File: src/rtl/router_output_arbiter.sv
`default_nettype none
// +---------------------------------------------------------------------------+
// | router_output_arbiter                                                     |
// | Per-output-port scheduler. Polarity alternates fill/drain between 2 VCs.  |
// | Revision: 1.0                                                             |
// +---------------------------------------------------------------------------+
module router_output_arbiter #(
  parameter int DATA_WIDTH = 64,
  parameter int NUM_REQ    = 4
) (
  input  logic                          clk_i,
  input  logic                          rst_ni,
  input  logic                          polarity_i,
  input  logic [NUM_REQ-1:0]            req_i,
  input  logic [NUM_REQ*DATA_WIDTH-1:0] req_data_i,
  output logic [NUM_REQ-1:0]            gnt_o,
  output logic                          so_o,
  input  logic                          ro_i,
  output logic [DATA_WIDTH-1:0]         do_o
);

  localparam int PTR_W = 2;

  logic [1:0][DATA_WIDTH-1:0] buf_data_q, buf_data_d;
  logic [1:0]                 buf_full_q, buf_full_d;
  logic [1:0][PTR_W-1:0]      rr_ptr_q, rr_ptr_d;

  logic               fill_vc;
  logic               drain_vc;
  logic [NUM_REQ-1:0] elig;
  logic               found;
  logic [PTR_W-1:0]   win;
  logic [PTR_W-1:0]   idx;

  assign fill_vc  = ~polarity_i;
  assign drain_vc = polarity_i;

  always_comb begin
    elig = '0;
    for (int i = 0; i < NUM_REQ; i++) begin
      elig[i] = req_i[i] & (req_data_i[i*DATA_WIDTH + DATA_WIDTH - 1] == fill_vc);
    end
  end

  // Grants are suppressed while reset is held so gnt falls with so/do.
  always_comb begin
    found = 1'b0;
    win   = '0;
    idx   = '0;
    if (rst_ni && !buf_full_q[fill_vc]) begin
      for (int k = 0; k < NUM_REQ; k++) begin
        idx = rr_ptr_q[fill_vc] + PTR_W'(k);
        if (!found && elig[idx]) begin
          found = 1'b1;
          win   = idx;
        end
      end
    end
  end

  always_comb begin
    gnt_o = '0;
    if (found) begin
      gnt_o[win] = 1'b1;
    end
  end

  always_comb begin
    buf_data_d = buf_data_q;
    buf_full_d = buf_full_q;
    rr_ptr_d   = rr_ptr_q;
    if (found) begin
      buf_data_d[fill_vc] = req_data_i[win*DATA_WIDTH +: DATA_WIDTH];
      buf_full_d[fill_vc] = 1'b1;
      rr_ptr_d[fill_vc]   = win + 2'd1;
    end
    if (buf_full_q[drain_vc] && ro_i) begin
      buf_full_d[drain_vc] = 1'b0;
    end
  end

  always_ff @(posedge clk_i or negedge rst_ni) begin
    if (!rst_ni) begin
      buf_data_q <= '0;
      buf_full_q <= '0;
      rr_ptr_q   <= '0;
    end else begin
      buf_data_q <= buf_data_d;
      buf_full_q <= buf_full_d;
      rr_ptr_q   <= rr_ptr_d;
    end
  end

  // Drained entries keep their data, so do_o shows stale flits while so_o=0.
  assign so_o = buf_full_q[drain_vc];
  assign do_o = buf_data_q[drain_vc];

endmodule
`default_nettype wire

File: config.mk
export PLATFORM = ihp-sg13g2
export DESIGN_NAME = router_output_arbiter
export DESIGN_NICKNAME = d
export VERILOG_FILES = /design/src/rtl/router_output_arbiter.sv
export SDC_FILE = /design/constraint.sdc
export NUM_CORES = 1
export LEC_CHECK = 0
export BUFFER_PORTS_ARGS = -buffer_cell sg13g2_buf_2
export CAP_MARGIN = 5
export CORE_UTILIZATION = 57
export DETAILED_ROUTE_END_ITERATION = 10
export PLACE_DENSITY = 0.88
export SLEW_MARGIN = 10
export SYNTH_ARGS = -nofsm -noshare
export SYNTH_HDL_FRONTEND = slang
export SYNTH_SLANG_ARGS = --single-unit
File: constraint.sdc
create_clock -name clk_i -period 3.8 [get_ports clk_i]
set_clock_uncertainty 0.05 [all_clocks]
set_input_delay 0.19 -clock clk_i [delete_from_list [all_inputs] [get_ports clk_i]]
set_output_delay 0.19 -clock clk_i [all_outputs]
set_load 0.01 [all_outputs]
## Yosys cells after proc, flatten, opt, wreduce, memory -nomap -nowiden

Index checks and enable logic that the tools add are counted.

- Flip-flop bits (word level): 134
- Input port bits: 264
- Output and inout port bits: 69
- Logic and storage cells: 88

- Add/subtract/negate cells: 4
- Magnitude comparators: 10
- Eq/ne operators: 4
- Shift-type cells: 1
- Muxes and demuxes: 44
- Bitwise logic cells: 8
- Reductions and logical operators: 12

Operators by type and width:

| kind | number |
|---|---|
| $shiftx 256x9->64 | 1 |
| $mux 64 | 3 |
| $bwmux 128 | 1 |
| $demux 64 s1 | 1 |
| $mux 2 | 10 |
| $mux 1 | 19 |
| $lt 2x3->1 const B | 5 |
| $bmux 1 s2 | 4 |
| $logic_and 1x1->1 | 8 |
| $add 2x1->2 const B | 2 |
| $add 2x2->2 const B | 2 |
| $and 1x1->1 | 4 |
| $bwmux 4 | 1 |
| $eq 1x1->1 | 4 |
| $logic_not 1->1 | 4 |
| $lt 1x2->1 const B | 2 |
| $mux 4 | 1 |
| $and 2x2->2 | 1 |
| $demux 1 s1 | 2 |
| $demux 1 s2 | 1 |
| $demux 2 s1 | 1 |
| $ge 1x1->1 const B | 2 |
| $ge 2x1->1 const B | 1 |
| $not 2->2 | 1 |
| 2 further kinds | 2 |

## Longest topological paths before layout

Gate-level depths: netlist (run 1).

- Depth in word-level cells: 24
- Depth in mapped cells: 13
- Gate-level depth less buffers: 7

## Least setup slack after synthesis (run 1)

Ideal clock, no wire load.

- Path kind: input port to output port
- Start point: input polarity_i
- End point: output gnt_o[1]
- Arrival: 1.396 ns
- Data required time: 3.560 ns
- Setup slack: 2.164 ns
- Stages: 12
- Path buffers: 6
- Cells stage by stage: buf_8 buf_8 xor2_1 a221oi_1 a21o_1 a21o_1 buf_2 nand2_1 buf_2 buf_2 buf_1 nor3_1

- Word-level cells in the longest chain between the ends: 24
- Elaborated cells between the ends (all ways): 51
- Those cells by class: add/sub: 3; order compare: 2; eq/ne: 4; mux: 28; bitwise: 5; reduce/logical: 9

Ends and longest elaborated chain:

| element | RTL line | text |
|---|---|---|
| start: declaration | 13 | `input logic polarity_i,` |
| $not 1->1 | 35 | `assign fill_vc = ~polarity_i;` |
| $eq 1x1->1 | 41 | `elig[i] = req_i[i] & (req_data_i[i*DATA_WIDTH + DATA_WIDTH - 1] == fill_vc);` |
| $and 1x1->1 | 41 |  |
| $bmux 1 s2 | 53 | `if (!found && elig[idx]) begin` |
| $mux 1 (not written as such) | 53 |  |
| $mux 1 | 53 |  |
| $mux 1 | 50 | `if (rst_ni && !buf_full_q[fill_vc]) begin` |
| $logic_not 1->1 | 53 |  |
| [8 not listed] | -- |  |
| $logic_and 1x1->1 | 53 |  |
| $mux 2 | 53 |  |
| $mux 2 | 50 |  |
| $lt 2x3->1 (not written as such) / $ge 2x1->1 (equally long branches) | 64 | `gnt_o[win] = 1'b1;` |
| $logic_and 1x1->1 (not written as such) | 64 |  |
| $mux 1 (not written as such) | 64 |  |
| $demux 1 s2 | 64 |  |
| $mux 4 * | 63 | `if (found) begin` |
| end: declaration | 16 | `output logic [NUM_REQ-1:0] gnt_o,` |

Every way passes the cells marked *; elsewhere a longest branch is shown, timed or not. The select of a mux whose other input is x is not followed.

## Worst setup path after layout (run 1)

- Start point: register buf_full_q[0]
- End point: register buf_data_q[98] in the netlist's numbering

- Word-level cells in the longest chain between the ends: 7
- Elaborated cells between the ends (all ways): 8
- Those cells by class: shift: 1; mux: 5; reduce/logical: 2

Ends and longest elaborated chain:

| element | RTL line | text |
|---|---|---|
| start: declaration | 25 | `logic [1:0] buf_full_q, buf_full_d;` |
| start signal: assignment | 89 | `buf_full_q <= buf_full_d;` |
| $mux 1 (not written as such) * (2 in a row) | 50 |  |
| $logic_not 1->1 * | 50 |  |
| $logic_and 1x1->1 * | 50 |  |
| $mux 2 | 50 |  |
| $shiftx 256x9->64 | 73 | `buf_data_d[fill_vc] = req_data_i[win*DATA_WIDTH +: DATA_WIDTH];` |
| $bwmux 128 | 73 |  |
| end signal: assignment | 88 | `buf_data_q <= buf_data_d;` |
| end: declaration | 24 | `logic [1:0][DATA_WIDTH-1:0] buf_data_q, buf_data_d;` |

Marks and branches as above.
A chain may end at the register's enable or synchronous reset.

==> results of run 1 <==
[logic make-up (layout without fill, tap and decap cells)]
group,count (synthesis),in the layout
DFF,134,134
and+or+nand+nor,461,461
muxes,66,66
xor gates and xnor gates,5,5
AOI/OAI and AO/OA,283,283
buffers and inverters,183,703
[power groups by stage]
stage | Combinational [W] | Sequential [W] | Clock [W]
after CTS | 0.00195 | 0.00300 | 0.00176
after floorplan | 0.00117 | 0.00294 | 0
final | 0.00203 | 0.00301 | 0.00177
after global placement | 0.00184 | 0.00298 | 0
after global routing | 0.00220 | 0.00305 | 0.00184
after detailed placement | 0.00189 | 0.00301 | 0
[layer usage]
| layer | vias up | part of all wire [%] | routed length (um) |
|---|---|---|---|
| Metal5 | - | 0.30 | 163 |
| Metal3 | 868 | 41 | 22200 |
| Metal2 | 5438 | 47 | 25200 |
| Metal1 | 5345 | - | - |
| Metal4 | 26 | 12 | 6200 |
[cells in the mapped netlist (all sizes together) (5+ instances only)]
cell / number
nand3: 49
a21o: 8
nor2b: 5
nand2b: 7
o21ai: 117
a22oi: 50
nand4: 162
dfrbpq: 134
inv: 58
mux2: 66
buf: 125
and3: 72
a21oi: 81
nand3b: 5
nor2: 35
a221oi: 27
nand2: 110
[final timing paths]
path | start | endpoint | slack (ps) | cells after the start
min in group asynchronous | rst_ni | buf_data_q[25] | 40 | 1
setup / recovery | buf_full_q[0] | buf_data_q[98] | 1130 | 11
hold / removal | req_data_i[61] | buf_data_q[125] | 20 | 3
setup reg to reg | buf_full_q[0] | buf_data_q[98] | 1130 | 11
hold reg to reg | buf_data_q[63] | buf_data_q[63] | 230 | 1
max in group asynchronous | rst_ni | buf_data_q[88] | 2380 | 6
[cell type report]
cell class	count	share of cell area, %
clock buffer	49	6.67
clock inverter	6	0.145
inverter	58	1.40
multi-input combinational	815	38.3
sequential	134	29.1
timing repair buffer	590	24.4
[what timing repair did]
item                      CTS  global route
hold endpoints to repair   54             0
hold buffers               69             0
gates resized for setup     0             0
[state kept, by name (all words and copies together), names as in the netlist]
register    count
buf_data_q    128
buf_full_q      2
rr_ptr_q        4
[worst max-delay path, stage by stage, from the launching register on]
cell,delay (ps)
dfrbpq_1,190
nand2_1,60
nand3_1,230
buf_1,190
nor2_1,240
o21ai_1,140
nor4_2,370
buf_1,290
buf_1,210
a22oi_1,120
dlygate4sd3_1,410
nand3_1,50
[per-stage QoR]
stage / util, % / instance area [um^2]
after global placement: 70.4 / 19900
after detailed placement: 70.4 / 19900
after CTS: 79.8 / 22600
after floorplan: - / 16600
after global routing: 79.8 / 22600
final: 79.8 / 22600
==> impl_metrics.py, run 1 <==
metrics = {
    "status": {
        "status": "complete, but fails checks",
        "violations": "max-fanout violations",
    },
    "grt": {
        "grt_pass1_vias": 11200,
        "grt-busiest-layer": "Metal2",
        "grt_use_metal2_pct": 41.7,
        "grt_util_all_layers_pct": 16.6,
        "grt_pass1_wl_um": 80900,
        "metal3_usage_pct": 24.1,
        "grt_max_degree": 17,
        "grt-ovfl-total": 0,
        "use_metal4_pct": 3.01,
        "antenna_found_initial": 0,
    },
    "sta": {
        "min_period_ps": 2670,
        "max_slew_margin_pct": 80.0,
        "max_freq_mhz": 374,
        "drv_fanout": 1,
        "finalHoldViolations": 0,
        "fin_tns_setup_ps": 0,
        "post-route-period-util_pct": 70.3,
        "whs_ps": 16.4,
        "setup_viol": 0,
        "drv_slew": 0,
        "worst_slew_pin_slew_ps": 502,
        "worst_slack_ps": 1130,
        "rsz0062_at_grt": "no",
    },
    "pwr": {
        "switching_power_w": 0.00194,
        "internal_power_w": 0.00488,
        "combPwrFrac_pct": 29.8,
        "swShare_pct": 28.4,
        "power_w": 0.00682,
        "p_leak_nw": 570,
        "seqPwrFrac_pct": 44.2,
        "power_density_nw_per_um2": 302,
        "peakVddDrop_uv": 6170,
        "pwr-share-clk_pct": 26.0,
    },
    "clock_tree": {
        "clk_pin_slew_ps": 20,
        "clk_latency_ps": 360,
        "tritoncts": "built",
        "cts_buffers": 49,
        "clockBufferDepth": 3,
        "clock-sinks": 134,
        "cts_setup_buffers": 0,
        "cts-root-buf": "buf_8",
        "htreeDepth": 5,
    },
    "yosys": {
        "synth_comb_area_leader": "simple AND/OR/NAND/NOR gates",
        "synth_area_leader_cell": "dfrbpq_1",
        "synth_area_um2": 16600,
        "synth_simple_gate_area_share_pct": 27.3,
        "synth_seq_area_share_pct": 39.6,
        "synthMuxAreaShare_pct": 7.22,
        "synthTopCellsByArea": "dfrbpq_1, nand4_1, mux2_1, o21ai_1, and3_1",
        "syn-instance-count": 1132,
        "synthesis.nets": 1396,
        "synth_compound_area_share_pct": 17.1,
        "synth_xor_xnor_area_share_pct": 0.437,
        "synth.ff_latch_count": 134,
        "yosysUniqueCellTypes": 29,
        "synth_warnings": 1,
        "synth_top_area_share_pct": 39.6,
        "syn_avg_cell_area_um2": 14.7,
        "ys.flop_type": "dfrbpq_1",
    },
    "detailed_routing": {
        "via_per_inst": 7.07,
        "wirelength_um": 53700,
        "via_count": 11700,
        "drc": 0,
        "dr.pass1.iters": 5,
        "drtIter0Drc": 1290,
        "ant_nets": 0,
        "routedWlPerCell_um": 32.5,
    },
    "die": {
        "die_h_um": 206,
        "rows": 44,
        "initial_core_util_pct": 58.7,
        "dieArea_um2": 42300,
        "fp.coreArea_um2": 28300,
        "ioPinCount": 333,
        "die_width_um": 206,
        "nWellTaps": 0,
    },
    "critical_path": {
        "cp-end-kind": "flip-flop",
        "arrival_ps": 2870,
        "cp-start-kind": "flip-flop",
        "worst-setup-path-type": "reg2reg",
        "crit_fanout": 8,
        "cp.required_ps": 3990,
    },
    "hold_path": {
        "holdCritPathClass": "in2reg",
    },
    "final_layout": {
        "drive_above_1_share_pct": 23.2,
        "layout_common_cells": "buf_2, buf_1, nand4_1",
        "area_growth_pct": 36.0,
        "nets": 1912,
        "diodes": 0,
        "fillers": 1054,
        "final_cells": 1652,
        "multi_input_area_um2": 8630,
        "seqCellArea_um2": 6560,
        "final_common_cell": "buf_2",
    },
    "placed_design": {
        "place.gp.congestion": 0.615,
        "post-place-ws_ps": 1120,
        "place_inst": 1528,
        "dp.final_hpwl_um": 40100,
        "port-buffer-count": 332,
    },
    "job": {
        "maxCapViolCount": 0,
    },
}
Note: power is estimated with default switching activity, not from simulation.
==> inputs of run 2 (changes only) <==
--- a/config.mk
+++ b/config.mk
@@ -7,9 +7,9 @@
 export LEC_CHECK = 0
 export BUFFER_PORTS_ARGS = -buffer_cell sg13g2_buf_2
 export CAP_MARGIN = 5
-export CORE_UTILIZATION = 57
+export CORE_UTILIZATION = 48
 export DETAILED_ROUTE_END_ITERATION = 10
-export PLACE_DENSITY = 0.88
+export PLACE_DENSITY = 0.79
 export SLEW_MARGIN = 10
 export SYNTH_ARGS = -nofsm -noshare
 export SYNTH_HDL_FRONTEND = slang
==> constraint.sdc (replaced) <==
create_clock -name clk_i -period 2.35 [get_ports clk_i]
set_clock_uncertainty 0.05 [all_clocks]
set_input_delay 0.1175 -clock clk_i [delete_from_list [all_inputs] [get_ports clk_i]]
set_output_delay 0.1175 -clock clk_i [all_outputs]
set_load 0.01 [all_outputs]
==> run 2 against run 1 <==
  * The flow still finishes with violations (max-fanout violations)
  * Sequential share of layout area down 3.1 points
  * Clock power grew 63%
  * Combinational power is 98% higher
  * Register-to-register slack got worse by 1000 ps
  * Utilization down 4.6 points
  * Critical endpoint is now buf_data_q[18]
  * Largest power group unchanged
  * Highest routed layer unchanged
==> impl_metrics.py, run 2 (synthesized netlist as in run 1, its figures left out) <==
metrics = {
    "die": {
        "die_h_um": 221,
        "ioPinCount": 333,
        "fp.coreArea_um2": 33600,
        "dieArea_um2": 48800,
        "nWellTaps": 0,
        "initial_core_util_pct": 49.4,
        "die_width_um": 221,
        "rows": 48,
    },
    "pwr": {
        "switching_power_w": 0.00330,
        "combPwrFrac_pct": 34.1,
        "peakVddDrop_uv": 9860,
        "swShare_pct": 28.1,
        "p_leak_nw": 791,
        "seqPwrFrac_pct": 41.4,
        "pwr-share-clk_pct": 24.5,
        "internal_power_w": 0.00847,
        "power_density_nw_per_um2": 465,
    },
    "critical_path": {
        "critPathTopFamily": "buffers and inverters",
        "cp-start-kind": "flip-flop",
        "arrival_ps": 2440,
        "crit_fanout": 8,
        "cp_slowest_cell": "dlygate4sd3_1",
        "path_cells": "nand3b_1 -> a21o_1 -> a221oi_1 -> buf_2 -> or2_1 -> nor2_1 -> buf_1 -> o21ai_1 -> nand3_1 -> dlygate4sd3_1",
        "cp.required_ps": 2540,
        "path_buf_inv": 3,
        "worst-setup-path-type": "reg2reg",
        "cp-end-kind": "flip-flop",
        "r2r_slack_ps": 100,
        "critPathMaxStageDelay_ps": 460,
    },
    "clock_tree": {
        "tritoncts": "built",
        "htreeDepth": 5,
        "clockBufferDepth": 3,
        "cts-root-buf": "buf_8",
        "clk_latency_ps": 360,
        "cts_buffers": 49,
        "clk_pin_slew_ps": 30,
        "clock-sinks": 134,
    },
    "detailed_routing": {
        "via_count": 12600,
        "drc": 0,
        "via_per_inst": 6.94,
        "wirelength_um": 60700,
        "ant_nets": 0,
        "dr.pass1.iters": 5,
        "routedWlPerCell_um": 33.3,
        "drtIter0Drc": 1248,
    },
    "sta": {
        "worst_slew_pin_slew_ps": 433,
        "drv_fanout": 1,
        "max_slew_margin_pct": 82.7,
        "setup_viol": 0,
        "max_freq_mhz": 444,
        "min_period_ps": 2250,
        "drv_slew": 0,
        "post-route-period-util_pct": 95.9,
        "finalHoldViolations": 0,
        "whs_ps": 21.2,
    },
    "grt": {
        "grt_util_all_layers_pct": 16.2,
        "grt_pass1_vias": 12300,
        "grt_max_degree": 17,
        "grt-ovfl-total": 0,
        "grt_pass1_wl_um": 90200,
        "antenna_found_initial": 0,
    },
    "final_layout": {
        "multi_input_area_um2": 8660,
        "largest_reg_flops": 128,
        "drive_above_1_share_pct": 23.2,
        "area_growth_pct": 52.4,
        "seqCellArea_um2": 6560,
        "diodes": 0,
        "layout_common_cells": "buf_2, dlygate4sd3_1, buf_1",
        "fin_util_pct": 75.2,
        "reg.largest.list": "buf_data_q x128, rr_ptr_q x4, buf_full_q x2",
        "nets": 2082,
        "final_common_cell": "buf_2",
        "fillers": 1288,
        "top_register": "buf_data_q",
    },
    "job": {
        "maxCapViolCount": 0,
    },
    "placed_design": {
        "dp.final_hpwl_um": 41100,
        "port-buffer-count": 332,
        "place.gp.congestion": 0.627,
    },
    "status": {
        "status": "complete, but fails checks",
        "violations": "max-fanout violations",
    },
    "hold_path": {
        "holdCritPathClass": "in2reg",
    },
}
[run 2: per-stage QoR]
| step | TNS (ps) | setup slack, ps | std cells | area, um^2 | power, W |
|---|---|---|---|---|---|
| after floorplan | 0 | 820 | 1132 | 16600 | 0.00664 |
| after global placement | 0 | 226 | 1546 | 20100 | 0.00790 |
| after detailed placement | 0 | 143 | 1547 | 20100 | 0.00802 |
| after CTS | 0 | 22.0 | 1816 | 25200 | 0.0115 |
| after global routing | -63.6 | -22.6 | 1822 | 25300 | 0.0122 |
| final | 0 | 97.5 | 1822 | 25300 | 0.0118 |
[run 2: cell type report]
type                       instances  area share [%]
clock buffer                      49            5.95
inverter                          58            1.25
timing repair buffer             760            32.5
sequential                       134            26.0
clock inverter                     6           0.129
multi-input combinational        815            34.2
[run 2: final timing paths]
| path | startpoint | to | cells past startpoint |
|---|---|---|---|
| max | rr_ptr_q[1] | buf_data_q[18] | 10 |
| max reg2reg | rr_ptr_q[1] | buf_data_q[18] | 10 |
| min | req_data_i[49] | buf_data_q[113] | 5 |
| min reg2reg | buf_data_q[63] | buf_data_q[63] | 1 |
| max in group asynchronous | rst_ni | buf_data_q[102] | 7 |
| min in group asynchronous | rst_ni | buf_data_q[84] | 2 |
[run 2: worst min-delay path, delay by kind of cell]
| kind | cells | cell delay [ps] |
|---|---|---|
| compound gates | 2 | 130 |
| buf+inv | 2 | 80 |
| simple gates | 1 | 40 |
[run 2: power by group through the flow]
stage          Combinational (W)  Clock (W)  Sequential [W]
6_report                 0.00401    0.00289         0.00487
5_1_grt                  0.00432    0.00299         0.00493
4_1_cts                  0.00379    0.00287         0.00484
3_5_place_dp             0.00316          0         0.00485
3_3_place_gp             0.00309          0         0.00481
2_1_floorplan            0.00189          0         0.00475
[run 2: layer usage]
layer	up-vias	track usage [%]	wire length, um
Metal2	5850	40.7	28600
Metal3	1090	22.4	23800
Metal5	-	0	48
Metal1	5693	-	-
Metal4	10	3.85	8180
[run 2: what timing repair did]
item / CTS / global route
hold buffers: 214 / 1
endpoints found under the setup margin: 0 / 53
setup buffers: 0 / 5
hold endpoints to repair: 130 / 1
resized for setup: 0 / 13
==> inputs of run 3 (changes only) <==
--- a/config.mk
+++ b/config.mk
@@ -7,9 +7,10 @@
 export LEC_CHECK = 0
 export BUFFER_PORTS_ARGS = -buffer_cell sg13g2_buf_2
 export CAP_MARGIN = 5
-export CORE_UTILIZATION = 48
+export CORE_UTILIZATION = 45
+export CTS_BUF_LIST = sg13g2_buf_4 sg13g2_buf_8
 export DETAILED_ROUTE_END_ITERATION = 10
-export PLACE_DENSITY = 0.79
+export PLACE_DENSITY = 0.75
 export SLEW_MARGIN = 10
 export SYNTH_ARGS = -nofsm -noshare
 export SYNTH_HDL_FRONTEND = slang
==> run 3 against run 2 <==
  * The flow still finishes with violations (max-fanout violations)
  * Combinational power fell by 14%
  * Largest cell class unchanged
  * Die area increased by 5.6%
  * Setup slack lost 3.5 ps
  * Final cell count down 5.3%
  * Global-route usage decreased by 2.9 points
  * Utilization is 11 points lower
==> impl_metrics.py, run 3 (synthesized netlist as in run 1, its figures left out) <==
metrics = {
    "status": {
        "status": "complete, but fails checks",
        "violations": "max-fanout violations",
    },
    "die": {
        "fp.coreArea_um2": 36200,
        "die_width_um": 227,
        "dieArea_um2": 51500,
        "die_h_um": 227,
        "initial_core_util_pct": 45.8,
        "ioPinCount": 333,
        "nWellTaps": 0,
        "rows": 50,
    },
    "final_layout": {
        "layout_common_cells": "buf_2, buf_1, nand4_1",
        "fillers": 1787,
        "reg.largest.list": "buf_data_q x128, rr_ptr_q x4, buf_full_q x2",
        "final_common_cell": "buf_2",
        "largest_reg_flops": 128,
        "top_register": "buf_data_q",
        "nets": 1986,
        "diodes": 0,
        "drive_above_1_share_pct": 23.1,
        "area_growth_pct": 40.3,
    },
    "placed_design": {
        "post-place-ws_ps": 275,
        "dp.final_hpwl_um": 41500,
        "place.gp.congestion": 0.610,
        "port-buffer-count": 332,
    },
    "grt": {
        "grt_max_degree": 17,
        "grt-ovfl-total": 0,
        "grt_util_all_layers_pct": 13.2,
        "antenna_found_initial": 0,
        "grt_pass1_vias": 11300,
        "grt_pass1_wl_um": 79000,
    },
    "clock_tree": {
        "cts_buffers": 49,
        "cts-root-buf": "buf_8",
        "clk_pin_slew_ps": 30,
        "clock-sinks": 134,
        "clk_latency_ps": 300,
        "htreeDepth": 5,
        "tritoncts": "built",
        "clockBufferDepth": 3,
    },
    "detailed_routing": {
        "dr.max_layer_used": "Metal5",
        "route.metal4.wl_um": 4340,
        "wl_metal2_um": 26500,
        "wirelength_um": 53400,
        "dr.pass1.iters": 4,
        "ant_nets": 0,
        "via_per_inst": 6.69,
        "drc": 0,
        "routedWlPerCell_um": 30.9,
        "drtIter0Drc": 1020,
        "via_count": 11500,
        "dr_wl_metal3_um": 22600,
    },
    "hold_path": {
        "min_to": "buf_data_q[22]",
        "min_from": "req_data_i[150]",
        "holdCritPathClass": "in2reg",
        "hold_depth": 3,
    },
    "critical_path": {
        "cp-end-kind": "flip-flop",
        "worstReg2RegStart": "rr_ptr_q[3]",
        "cp-start-kind": "flip-flop",
        "r2r_slack_ps": 90,
        "cp.required_ps": 2490,
        "worst-setup-path-type": "reg2reg",
        "worstRegToRegCells": 10,
        "arrival_ps": 2400,
        "crit_fanout": 8,
        "r2r-end": "buf_data_q[52]",
    },
    "sta": {
        "drv_slew": 0,
        "rsz0062_at_grt": "no",
        "post-route-period-util_pct": 96.0,
        "min_period_ps": 2260,
        "fin_tns_setup_ps": 0,
        "setup_viol": 0,
        "finalHoldViolations": 0,
        "worst_slack_ps": 94.0,
        "max_slew_margin_pct": 82.3,
        "drv_fanout": 1,
        "max_freq_mhz": 443,
        "worst_slew_pin_slew_ps": 444,
    },
    "pwr": {
        "power_density_nw_per_um2": 453,
        "p_leak_nw": 999,
        "peakVddDrop_uv": 7990,
    },
    "job": {
        "maxCapViolCount": 0,
    },
}
[run 3: cell types whose count changed in the layout (fill, tap and decap cells not counted), sizes merged]
cell | before | now
dlygate4sd3 | 215 | 120
buf | 594 | 593
[run 3: area by class of cell]
| type | count | area (um^2) | area share [%] |
|---|---|---|---|
| flip-flops and latches | 134 | 6560 | 28.2 |
| clock inverters | 6 | 32.7 | 0.140 |
| repair buffers | 664 | 6560 | 28.2 |
| clock buffers | 49 | 1160 | 4.97 |
| inverters | 58 | 316 | 1.36 |
| multi-input cells | 815 | 8640 | 37.1 |
[run 3: stage by stage]
step,power (W),hold WS (ps),cell area (um^2),util [%],instances
final,0.0106,19.7,23300,64.3,1726
after global routing,0.0110,1.05,23300,64.3,1726
after CTS,0.0105,0.213,23000,63.6,1713
after detailed placement,0.00795,221,20100,55.4,1549
after global placement,0.00785,211,20100,55.4,1549
after floorplan,0.00664,141,16600,-,1132
[run 3: repair_timing]
action | 4_1_cts | 5_1_grt
hold buffers | 109 | 11
resized for setup | 0 | 3
setup buffers | 0 | 2
endpoints found under the hold margin | 83 | 9
endpoints found under the setup margin | 0 | 16
[run 3: worst max-delay path, stage by stage, from the launching register on]
cell           delay, ps
dfrbpq_1             210
mux2_1               150
or3_1                150
a21o_1               130
a21o_1               160
buf_2                160
a21oi_1              290
buf_1                260
a22oi_1              120
dlygate4sd3_1        410
nand3_1               50
[run 3: power by group]
group	switching [W]	internal, W
registers	0.000336	0.00450
clock network	0.000758	0.00153
logic	0.00188	0.00155
total	0.00297	0.00758
[run 3: how the worst max path moves through the flow]
stage	from	to	depth (start not counted)
2_1_floorplan	polarity_i	buf_data_q[10]	12
3_3_place_gp	polarity_i	buf_data_q[84]	11
3_5_place_dp	polarity_i	buf_data_q[88]	11
4_1_cts	rr_ptr_q[3]	buf_data_q[66]	10
5_1_grt	buf_full_q[1]	buf_data_q[31]	11
6_report	rr_ptr_q[3]	buf_data_q[52]	10
[run 3: routing by layer]
layer / up-vias / GRT usage (%)
Metal3: 593 / 19.7
Metal5: - / 0
Metal1: 5487 / -
Metal2: 5460 / 33.3
Metal4: 6 / 1.50
